<file path="src/rtl/uart_rx.sv">
// uart_rx: 8N1 serial receiver, 16x-style oversampling, one-deep holding register.
// Ports: clk, reset (sync, active-high), rx_en tick, rx_in line, read_en ack;
//        rx_out byte, rx_valid level, frame_err/overrun pulses, busy.
module uart_rx #(
  parameter int OVERSAMPLE = 16
) (
  input  logic       clk,
  input  logic       reset,
  input  logic       rx_en,
  input  logic       rx_in,
  input  logic       read_en,
  output logic [7:0] rx_out,
  output logic       rx_valid,
  output logic       frame_err,
  output logic       overrun,
  output logic       busy
);

  localparam int TW = $clog2(OVERSAMPLE);

  localparam logic [TW-1:0] HALF_LAST =
    TW'(OVERSAMPLE / 2 - 1);
  localparam logic [TW-1:0] FULL_LAST =
    TW'(OVERSAMPLE - 1);
  localparam logic [TW-1:0] TICK_ONE = TW'(1);

  typedef enum logic [2:0] {
    IDLE,
    START,
    DATA,
    STOP,
    WAIT_HIGH
  } state_t;

  state_t state_q;
  state_t state_d;

  logic          sync_q;
  logic          rx_s;

  logic [TW-1:0] tick_q;
  logic [TW-1:0] tick_d;
  logic [2:0]    bit_q;
  logic [2:0]    bit_d;
  logic [7:0]    shift_q;
  logic [7:0]    shift_d;

  logic [7:0]    out_d;
  logic          valid_d;
  logic          ferr_d;
  logic          ovr_d;

  logic          tick_half;
  logic          tick_full;

  assign tick_half = (tick_q == HALF_LAST);
  assign tick_full = (tick_q == FULL_LAST);

  assign busy = (state_q != IDLE);

  always_ff @(posedge clk) begin
    if (reset) begin
      sync_q    <= 1'b1;
      rx_s      <= 1'b1;
      state_q   <= IDLE;
      tick_q    <= '0;
      bit_q     <= '0;
      shift_q   <= '0;
      rx_out    <= 8'h00;
      rx_valid  <= 1'b0;
      frame_err <= 1'b0;
      overrun   <= 1'b0;
    end else begin
      sync_q    <= rx_in;
      rx_s      <= sync_q;
      state_q   <= state_d;
      tick_q    <= tick_d;
      bit_q     <= bit_d;
      shift_q   <= shift_d;
      rx_out    <= out_d;
      rx_valid  <= valid_d;
      frame_err <= ferr_d;
      overrun   <= ovr_d;
    end
  end

  always_comb begin
    state_d = state_q;
    tick_d  = tick_q;
    bit_d   = bit_q;
    shift_d = shift_q;
    out_d   = rx_out;
    // a read drops the held byte unless a load
    // overrides it below in the same cycle
    valid_d = rx_valid & ~read_en;
    ferr_d  = 1'b0;
    ovr_d   = 1'b0;

    if (rx_en) begin
      unique case (state_q)
        IDLE: begin
          if (!rx_s) begin
            state_d = START;
            tick_d  = '0;
          end
        end

        START: begin
          if (!tick_half) begin
            tick_d = tick_q + TICK_ONE;
          end else if (!rx_s) begin
            state_d = DATA;
            tick_d  = '0;
            bit_d   = '0;
          end else begin
            // line rose before mid-start: glitch
            state_d = IDLE;
            tick_d  = '0;
          end
        end

        DATA: begin
          if (!tick_full) begin
            tick_d = tick_q + TICK_ONE;
          end else begin
            shift_d = {rx_s, shift_q[7:1]};
            tick_d  = '0;
            if (bit_q == 3'd7) begin
              state_d = STOP;
            end else begin
              bit_d = bit_q + 3'd1;
            end
          end
        end

        STOP: begin
          if (!tick_full) begin
            tick_d = tick_q + TICK_ONE;
          end else begin
            tick_d = '0;
            if (rx_s) begin
              out_d   = shift_q;
              valid_d = 1'b1;
              ovr_d   = rx_valid & ~read_en;
              state_d = IDLE;
            end else begin
              // keep the old byte; hold off until
              // the line idles so a break is one error
              ferr_d  = 1'b1;
              state_d = WAIT_HIGH;
            end
          end
        end

        WAIT_HIGH: begin
          if (rx_s) begin
            state_d = IDLE;
            tick_d  = '0;
          end
        end

        default: begin
          state_d = IDLE;
          tick_d  = '0;
        end
      endcase
    end
  end

endmodule
</file>
<file path="config.mk">
export PLATFORM = asap7
export DESIGN_NAME = uart_rx
export DESIGN_NICKNAME = d
export VERILOG_FILES = /design/src/rtl/uart_rx.sv
export SDC_FILE = /design/constraint.sdc
export NUM_CORES = 1
export LEC_CHECK = 0
export ABC_AREA = 1
export BUFFER_PORTS_ARGS = -buffer_cell BUFx2_ASAP7_75t_R
export CAP_MARGIN = 20
export CORE_ASPECT_RATIO = 0.9
export CORE_MARGIN = 1
export CORE_UTILIZATION = 45
export CORNER = TC
export DETAILED_ROUTE_END_ITERATION = 8
export GPL_TIMING_DRIVEN = 0
export PLACE_DENSITY = 0.62
export SYNTH_ARGS = -nofsm -noshare
export SYNTH_HDL_FRONTEND = slang
export SYNTH_SLANG_ARGS = --single-unit
</file>
<file path="constraint.sdc">
# times in ps, capacitances in fF
create_clock -name clk -period 350 [get_ports clk]
set_clock_uncertainty 10 [all_clocks]
set_input_delay 17.5 -clock clk [delete_from_list [all_inputs] [get_ports clk]]
set_output_delay 17.5 -clock clk [all_outputs]
set_load 5 [all_outputs]
</file>
==> impl_metrics.ini, run 1 <==
[run_status]
status = finished clean

[layout]
nets = 242
final_area_um2 = 30.7
fill_cells = 324
drive_gt1_share_pct = 31.5
final_core_util_pct = 54.3
antennaDiodeCount = 0
fin_cells = 290
areaGrowthSynthToFinish_pct = 15.1

[die]
die_w_um = 10.1
fp.dieH_um = 9.30
rows = 26
fp.dieArea_um2 = 94.1
start_util_pct = 47.2
ios = 17
fp.coreArea_um2 = 56.5

[placed_design]
dpl_cell_area_um2 = 29.3
place_congestion = 0.531
dp.cells = 274
port_buffers = 16
dp_hpwl_um = 319

[route]
detail-route-antenna-nets = 0
vias_per_cell = 5.63
m4_length_um = 27
drtPass1Iterations = 3
avgRoutedWirePerCell_um = 1.40
drc = 0
vias = 1633
postRouteWirelength_um = 406
drt-m2-wl_um = 181
drtIter0Drc = 19
wl_m3_um = 185

[grt]
grt_pass1_wl_um = 705
grt_pass1_vias = 1651
grt.total_usage_pct = 5.89
grt_max_degree = 11
grt_remaining_overflow = 0

[critical_path]
worst_r2r_endpoint = rx_out[2]$_SDFFE_PP0P_
reg2reg_depth = 6
worstPathRequired_ps = 379
endpoint_kind = flip-flop
cp-endpoint = rx_out[2]$_SDFFE_PP0P_
critPathMaxStageDelay_ps = 75
cp-start-kind = flip-flop
startpoint = tick_q[1]$_SDFFE_PP0P_
arrival_ps = 278
path_cells = NOR3x2 -> AND3x4 -> NAND2x2 -> BUFx12f -> OAI21x1 -> NOR2x2
crit_slowest_cell = DFFHQNx1
r2r_start = tick_q[1]$_SDFFE_PP0P_
path_class = reg -> reg
crit_fanout = 10
ff2ff_setup_slack_ps = 101

[synth]
syn-num-nets = 211
yosysTopAreaCell = DFFHQNx1
syn_area_um2 = 26.7
ys_ff_latch = 31
synth_cells = 206
ys_types = 28
post_synth.cell_area_avg_um2 = 0.129
ys_seq_area_share_pct = 33.9
yosysWarnings = 1
synthDominantCellAreaShare_pct = 33.9
synth_area_leaders = DFFHQNx1 (34%), NAND2x1 (8.9%), AOI21x1 (8.8%)

[timing]
fin_crit_ps = 249
max-slew-margin-rel_pct = 79.1
setup_viol = 0
fin_setup_tns_ps = 0
worst_pin_slew_ps = 66.9
timing_hold_violations_final = 0
fmax_ghz = 4.02
rsz0062_at_grt = false
finalCritPeriodShare_pct = 71.0
maxSlewViolCount = 0

[power_and_ir_drop]
p_per_area_nw_per_um2 = 6400
p_leak_nw = 29.2
ir_drop_mv = 1.66

[hold_path]
hp-class = in -> reg

[clock_network]
clock_sinks = 31
cts_root_buf = BUFx2
postCtsSetupRepairBufs = 0
h-tree-depth = 2
cts_tree = built
numCtsBuffers = 5
clockBufferDepth = 2
insertion_delay_ps = 52
clk_pin_slew_ps = 29

[job]
maxCapViolCount = 0
[flip-flops by register name (all words and copies together), names as in the netlist]
name	count
frame_err	1
rx_out	8
sync_q	1
shift_q	8
rx_s	1
rx_valid	1
state_q	3
overrun	1
bit_q	3
tick_q	4
[layout make-up]
type	count	area (um^2)	area share, %
Multi-Input combinational cell	130	14.8	48.1
Sequential cell	31	9.04	29.5
Inverter	38	1.82	5.94
Timing Repair Buffer	24	1.75	5.70
Tap cell	52	1.52	4.94
Buffer	7	1.04	3.37
Clock buffer	7	0.685	2.23
Clock inverter	1	0.0729	0.238
[placed cells by master, fill, tap and decap left out]
| cell | instances |
|---|---|
| BUFx12f | 2 |
| NOR3x2 | 1 |
| AOI211x1 | 2 |
| OR2x2 | 1 |
| OR3x1 | 1 |
| NOR2x1 | 10 |
| BUFx2 | 32 |
| AND2x4 | 1 |
| AND3x1 | 4 |
| BUFx10 | 1 |
| AND3x2 | 1 |
| NAND2x2 | 3 |
| BUFx4f | 1 |
| NOR2x2 | 12 |
| DFFHQNx1 | 31 |
| XNOR2x2 | 1 |
| NAND3x1 | 8 |
| INVx1 | 34 |
| INVx3 | 1 |
| AO21x1 | 5 |
| INVx6 | 1 |
| XNOR2x1 | 1 |
| OAI21x1 | 20 |
| AND2x2 | 9 |
| AND3x4 | 1 |
| BUFx6f | 2 |
| INVx5 | 1 |
| NAND2x1 | 27 |
| OA21x2 | 2 |
| INVx2 | 2 |
| AOI21x1 | 20 |
[power breakdown]
part / internal [mW] / switching, mW
sequential: 0.105 / 0.000736
clock: 0.0327 / 0.0373
combinational: 0.00707 / 0.0135
[kinds of logic (layout without fill, tap and decap cells)]
family	after synthesis	count (layout)	share of synthesized area, %
AOI/OAI and AO/OA	49	49	21.2
buffers and inverters	45	77	10.7
and+or+nand+nor	79	79	32.9
DFF	31	31	33.9
xor gates and xnor gates	2	2	1.26
[worst min path at each step]
stage	slack, ps	start	depth (start not counted)	to
after detailed placement	34	rx_in	2	sync_q$_SDFF_PP1_
final	9	rx_in	4	sync_q$_SDFF_PP1_
after floorplan	18	rx_in	1	sync_q$_SDFF_PP1_
after global placement	34	rx_in	2	sync_q$_SDFF_PP1_
after global routing	4	rx_in	4	sync_q$_SDFF_PP1_
after CTS	7	rx_in	4	sync_q$_SDFF_PP1_
[critical path: cells and delay by family, from the launching register on]
kind	cells	cell delay (ps)
buffers and inverters	1	28
AND/OR/NAND/NOR	4	105
flip-flops	1	75
AO/OA/AOI/OAI	1	15
[synth_stat cells]
cell / count
INVx5: 1
XNOR2x1: 1
AOI21x1: 20
BUFx2: 3
AND2x4: 1
INVx1: 34
BUFx6f: 2
AND2x2: 9
NOR2x2: 12
NAND3x1: 8
AND3x4: 1
INVx6: 1
AND3x2: 1
DFFHQNx1: 31
INVx2: 2
NOR2x1: 10
OA21x2: 2
OR2x2: 1
NAND2x2: 3
NAND2x1: 27
OAI21x1: 20
OR3x1: 1
BUFx12f: 2
XNOR2x2: 1
NOR3x2: 1
AOI211x1: 2
AND3x1: 4
AO21x1: 5
[through the flow]
step | setup WS, ps | power, mW | hold slack, ps
floorplan | 119 | 0.127 | 17.6
global placement | 102 | 0.130 | 33.8
detailed placement | 100 | 0.130 | 34.1
CTS | 101 | 0.198 | 6.72
global route | 90.3 | 0.202 | 4.21
finish | 101 | 0.196 | 8.76
[metal layers]
metal	global-route usage, %	part of all wire, %	up-vias
M1	-	-	699
M2	13.8	45	881
M3	10.6	46	41
M4	2.41	6.7	12
M5	1.98	2.7	0
M6	0	0	0
M7	0	0	-
[repair_timing]
action / 4_1_cts / 5_1_grt
hold endpoints to repair: 9 / 0
gates resized for setup: 0 / 0
hold buffers: 8 / 0
(Power assumes the default switching activity.)
==> run 2, diff against run 1 <==
--- a/config.mk
+++ b/config.mk
@@ -5,7 +5,7 @@
 export SDC_FILE = /design/constraint.sdc
 export NUM_CORES = 1
 export LEC_CHECK = 0
-export ABC_AREA = 1
+export ABC_AREA = 0
 export BUFFER_PORTS_ARGS = -buffer_cell BUFx2_ASAP7_75t_R
 export CAP_MARGIN = 20
 export CORE_ASPECT_RATIO = 0.9
@@ -14,7 +14,7 @@
 export CORNER = TC
 export DETAILED_ROUTE_END_ITERATION = 8
 export GPL_TIMING_DRIVEN = 0
-export PLACE_DENSITY = 0.62
+export PLACE_DENSITY = 0.65
 export SYNTH_ARGS = -nofsm -noshare
 export SYNTH_HDL_FRONTEND = slang
 export SYNTH_SLANG_ARGS = --single-unit
==> constraint.sdc (replaced) <==
# times in ps, capacitances in fF
create_clock -name clk -period 205 [get_ports clk]
set_clock_uncertainty 10 [all_clocks]
set_input_delay 10.25 -clock clk [delete_from_list [all_inputs] [get_ports clk]]
set_output_delay 10.25 -clock clk [all_outputs]
set_load 5 [all_outputs]
==> run 2 against run 1 <==
- the flow now finishes with violations (setup timing)
- routed wire length unchanged
- design area down 5.7%
- power up 120%
- core utilization up 7.0 points
- via count up 1.8%
- critical path depth unchanged
- first-iteration DRC count up 37%
- synthesized cell count down 17%
- sequential share of layout area up 1.8 points
- clock-buffer cell count unchanged
==> impl_metrics.ini, run 2 <==
[clock_network]
insertion_delay_ps = 51
clk_pin_slew_ps = 32
clockBufferDepth = 2
numCtsBuffers = 5
cts_tree = built
clock_sinks = 31
h-tree-depth = 2
cts_root_buf = BUFx2

[synth]
yosysWarnings = 1
ys_seq_area_share_pct = 41.5
syn-num-nets = 177
synth_area_leaders = DFFHQNx1 (41%), OA211x2 (10%), NAND2x1 (8.4%)
syn_area_um2 = 21.8
ys_types = 26
yosysTopAreaCell = DFFHQNx1
ys_async_sr_fraction_pct = 0
synthDominantCellAreaShare_pct = 41.5
post_synth.cell_area_avg_um2 = 0.127
ys.flop_type = DFFHQNx1
synth_cells = 172
synth_common_cells = DFFHQNx1 (31), INVx1 (31), NAND2x1 (21), OA211x2 (19), AO21x1 (11)
ys_ff_latch = 31

[route]
postRouteWirelength_um = 406
drc = 0
vias = 1662
wl_m3_um = 208
m4_length_um = 29
drt-m2-wl_um = 156
vias_per_cell = 6.04
drtPass1Iterations = 3
avgRoutedWirePerCell_um = 1.48
detail-route-antenna-nets = 0
drtIter0Drc = 26

[power_and_ir_drop]
clkPwrFrac_pct = 28.1
combPwrFrac_pct = 27.9
p_switching_mw = 0.126
power.internal_mw = 0.300
p_leak_nw = 32.2
p_sw_share_pct = 29.6
p_seq_share_pct = 44.0
p_per_area_nw_per_um2 = 14700
ir_drop_mv = 3.63

[layout]
drive_gt1_share_pct = 47.6
most-common-layout-cells = BUFx2 (31), DFFHQNx1 (30), INVx1 (28)
final_core_util_pct = 61.3
regArea_um2 = 9.05
antennaDiodeCount = 0
nets = 231
multi_input_area_um2 = 10.9
fill_cells = 247
areaGrowthSynthToFinish_pct = 32.8
top_regs = rx_out (8), shift_q (8), tick_q (4)
final_common_cell = BUFx2

[critical_path]
ff2ff_setup_slack_ps = -46
startpoint = state_q[2]$_SDFFE_PP0P_
arrival_ps = 289
crit_fanout = 6
worstPathRequired_ps = 243
path_class = reg -> reg
cp-start-kind = flip-flop
endpoint_kind = flip-flop
r2r_start = state_q[2]$_SDFFE_PP0P_

[timing]
fmax_ghz = 3.98
finalCritPeriodShare_pct = 122
layout_setup_ws_ps = -46.0
setup_viol = 30
fin_crit_ps = 251
maxSlewViolCount = 0
worst_pin_slew_ps = 55.4
max-slew-margin-rel_pct = 82.7
timing_hold_violations_final = 0
whs_ps = 9.07
rsz0062_at_grt = true

[placed_design]
dp_hpwl_um = 268
port_buffers = 14
place_ws_ps = -83.0
place_congestion = 0.509

[run_status]
status = finished, violations left
violations = setup timing

[hold_path]
hp-class = in -> reg
hp-start = reset

[grt]
grt_remaining_overflow = 0
grt_max_degree = 11
grt.total_usage_pct = 6.66
grt_pass1_wl_um = 693
grt_pass1_vias = 1640

[die]
fp.coreArea_um2 = 47.2
ios = 17
fp.dieH_um = 8.60
fp.dieArea_um2 = 80.3
start_util_pct = 46.1
die_w_um = 9.34
rows = 24

[job]
maxCapViolCount = 0
[run 2: cell types whose count changed after synthesis, sizes merged, moves of 4 or more]
cell	previous run	this run
OR4	0	4
AO21	5	11
OA211	0	19
AND2	10	3
NAND2	30	21
NOR2	22	5
NAND3	8	0
BUF	7	11
AOI21	20	3
INV	38	31
OAI21	20	3
[run 2: cells by family (layout without fill, tap and decap cells)]
group / Yosys count / after routing / share of synthesized area [%]
AND/OR/NAND/NOR: 55 / 56 / 24.9
AO/OA/AOI/OAI: 43 / 43 / 21.9
buffers and inverters: 42 / 96 / 11.0
flip-flops: 31 / 31 / 41.5
XOR/XNOR: 1 / 1 / 0.736
[run 2: cell type report]
cell class / count / share of cell area (%)
clock inverters: 1 / 0.252
repair buffers: 48 / 15.1
clock buffers: 7 / 2.37
inverters: 31 / 4.84
plain buffers: 9 / 3.58
multi-input cells: 100 / 37.8
well taps: 48 / 4.84
flip-flops and latches: 31 / 31.3
[run 2: worst paths after layout]
path / cells past startpoint / end
max: 6 / bit_q[2]$_SDFFE_PP0P_
min: 5 / overrun$_SDFF_PP0_
max reg2reg: 6 / bit_q[2]$_SDFFE_PP0P_
min reg2reg: 1 / rx_s$_SDFF_PP1_
[run 2: worst max-delay path: stages, from the launching register on]
cell	delay [ps]
DFFHQNx1	64
BUFx3	25
INVx2	9
OR4x1	36
OA211x2	47
AND3x1	24
OA211x2	31
[run 2: through the flow]
| step | total power, mW | instances | setup TNS (ps) | area [um^2] |
|---|---|---|---|---|
| after floorplan | 0.270 | 172 | -1108 | 22.1 |
| after global placement | 0.279 | 234 | -1452 | 24.6 |
| after detailed placement | 0.280 | 234 | -1482 | 24.6 |
| after CTS | 0.416 | 271 | -1255 | 28.2 |
| after global routing | 0.438 | 275 | -1249 | 28.9 |
| final | 0.426 | 275 | -1038 | 28.9 |
[run 2: routing by layer]
metal	up-vias	global-route usage (%)	part of all wire [%]
M1	690	-	-
M5	0	2.15	2.7
M6	0	0	0
M2	875	13.5	38
M4	13	2.35	7.1
M3	84	14.1	51
M7	-	0	0
[run 2: power by group through the flow]
stage	combinational (mW)	clock (mW)	sequential (mW)
global route	0.123	0.127	0.188
floorplan	0.0734	0	0.196
global placement	0.0823	0	0.197
finish	0.119	0.120	0.188
CTS	0.106	0.122	0.187
detailed placement	0.0835	0	0.197
[run 2: timing repair]
action | 4_1_cts | 5_1_grt
resized for setup | 12 | 9
gates cloned | 1 | 0
hold buffers | 10 | 0
endpoints found under the setup margin | 30 | 30
endpoints found under the hold margin | 9 | 0
setup buffers | 18 | 6
pin swaps | 7 | 13
==> run 3, diff against run 2 <==
--- a/config.mk
+++ b/config.mk
@@ -8,7 +8,7 @@
 export ABC_AREA = 0
 export BUFFER_PORTS_ARGS = -buffer_cell BUFx2_ASAP7_75t_R
 export CAP_MARGIN = 20
-export CORE_ASPECT_RATIO = 0.9
+export CORE_ASPECT_RATIO = 1.1
 export CORE_MARGIN = 1
 export CORE_UTILIZATION = 45
 export CORNER = TC
==> constraint.sdc (replaced) <==
# times in ps, capacitances in fF
create_clock -name clk -period 205 [get_ports clk]
set_clock_uncertainty 10 [all_clocks]
set_input_delay 10.25 -clock clk [delete_from_list [all_inputs] [get_ports clk]]
set_output_delay 10.25 -clock clk [all_outputs]
set_load 10 [all_outputs]
==> run 3 against run 2 <==
- the run still ends with setup timing unresolved
- power up 3.9%
- sequential power about the same
- die area about the same
- via count up 1.2%
- highest routed layer unchanged
==> impl_metrics.ini, run 3 (same netlist as run 2, synthesis figures left out) <==
[die]
ios = 17
die_w_um = 8.64
rows = 26
fp.dieH_um = 9.30
fp.dieArea_um2 = 80.3
fp.coreArea_um2 = 46.2
start_util_pct = 47.1

[hold_path]
holdPathStages = 5
hp-class = in -> reg
hp-start = rx_en

[critical_path]
crit_cells = 5
path_cells = BUFx6f -> OR3x1 -> OA31x2 -> OR4x1 -> OA211x2
path_delay_family = flip-flops
worstPathRequired_ps = 243
cp-start-kind = flip-flop
crit_buf_inv = 1
path_class = reg -> reg
crit_slowest_cell = DFFHQNx2
r2r_start = tick_q[1]$_SDFFE_PP0P_
arrival_ps = 290
crit_fanout = 4
reg2reg_depth = 5
endpoint_kind = flip-flop
critPathMaxStageDelay_ps = 74
startpoint = tick_q[1]$_SDFFE_PP0P_

[placed_design]
dp_hpwl_um = 268
port_buffers = 14
place_congestion = 0.485

[route]
detail-route-antenna-nets = 0
vias = 1682
avgRoutedWirePerCell_um = 1.49
vias_per_cell = 5.94
drc = 0
drtIter0Drc = 12
postRouteWirelength_um = 421
drtPass1Iterations = 3

[layout]
multi_input_area_um2 = 11.2
areaGrowthSynthToFinish_pct = 37.3
drive_gt1_share_pct = 49.8
fill_cells = 252
antennaDiodeCount = 0
top_regs = rx_out (8), shift_q (8), tick_q (4)
final_core_util_pct = 64.7
final_common_cell = BUFx2
nets = 235
regArea_um2 = 9.05
most-common-layout-cells = BUFx2 (31), DFFHQNx1 (30), INVx1 (28)

[clock_network]
cts_root_buf = BUFx2
h-tree-depth = 2
numCtsBuffers = 5
clockBufferDepth = 2
clk_pin_slew_ps = 30
cts_tree = built
clock_sinks = 31
insertion_delay_ps = 51

[grt]
grt_pass1_wl_um = 688
grt.total_usage_pct = 6.67
grt_pass1_vias = 1650
grt_remaining_overflow = 0
grt_max_degree = 11

[timing]
fin_crit_ps = 252
worst_pin_slew_ps = 50.9
timing_hold_violations_final = 0
finalCritPeriodShare_pct = 123
layout_setup_ws_ps = -46.8
maxSlewViolCount = 0
setup_viol = 30
fmax_ghz = 3.97
rsz0062_at_grt = true
max-slew-margin-rel_pct = 84.1

[run_status]
violations = setup timing
status = finished, violations left

[power_and_ir_drop]
combPwrFrac_pct = 31.0
p_sw_share_pct = 29.9
p_per_area_nw_per_um2 = 14800
power.total_mw = 0.443
p_leak_nw = 34.2
clkPwrFrac_pct = 26.6
p_switching_mw = 0.132
p_seq_share_pct = 42.4
ir_drop_mv = 3.11
power.internal_mw = 0.311

[job]
maxCapViolCount = 0
run 3: through the flow:
step | setup WS [ps] | hold slack (ps) | cell area, um^2 | setup TNS (ps) | instances
3_3_place_gp | -81.8 | 26.6 | 24.7 | -1430 | 238
6_report | -46.8 | 9.31 | 29.9 | -959 | 283
3_5_place_dp | -83.2 | 26.8 | 24.7 | -1482 | 238
4_1_cts | -52.5 | 7.37 | 28.9 | -1073 | 277
5_1_grt | -49.2 | 7.06 | 29.9 | -1101 | 283
2_1_floorplan | -69.5 | 8.56 | 22.1 | -1110 | 172
run 3: per-layer routing:
metal / share of wire, % / vias up / routed length, um / global-route usage [%]
M4: 6.4 / 15 / 27 / 2.16
M3: 56 / 65 / 236 / 15.2
M2: 34 / 904 / 143 / 12.1
M1: - / 698 / - / -
M5: 3.1 / 0 / 13 / 2.66
M7: 0 / - / 0 / 0
M6: 0 / 0 / 0 / 0
run 3: layout make-up:
| cell class | instances | share of cell area [%] |
|---|---|---|
| Buffer | 9 | 3.46 |
| Sequential cell | 31 | 30.3 |
| Clock buffer | 7 | 2.29 |
| Timing Repair Buffer | 52 | 16.6 |
| Clock inverter | 1 | 0.244 |
| Tap cell | 52 | 5.07 |
| Multi-Input combinational cell | 100 | 37.3 |
| Inverter | 31 | 4.73 |
run 3: worst reg2reg max path, delay by kind of cell, from the launching register on:
kind | cells | stage delay, ps
compound gates | 2 | 67
flops | 1 | 74
buf+inv | 1 | 27
simple gates | 2 | 72
run 3: final timing paths:
kind	to	slack, ps
setup / recovery	state_q[1]$_SDFFE_PP0P_	-47
hold reg to reg	rx_s$_SDFF_PP1_	36
hold / removal	tick_q[1]$_SDFFE_PP0P_	9
setup reg to reg	state_q[1]$_SDFFE_PP0P_	-47
run 3: timing repair:
item                                   in CTS  in global routing
endpoints found under the hold margin       9                  0
setup buffers                              21                  7
hold buffers                               10                  0
gates resized for setup                    17                 16
pin swaps                                  10                 17
setup endpoints to repair                  30                 30
gates cloned                                1                  1
run 3: power groups by stage:
| stage | combinational (mW) | clock, mW | sequential (mW) |
|---|---|---|---|
| 2_1_floorplan | 0.0777 | 0 | 0.196 |
| 5_1_grt | 0.142 | 0.125 | 0.188 |
| 4_1_cts | 0.114 | 0.120 | 0.188 |
| 3_5_place_dp | 0.0874 | 0 | 0.197 |
| 6_report | 0.138 | 0.118 | 0.188 |
| 3_3_place_gp | 0.0865 | 0 | 0.197 |
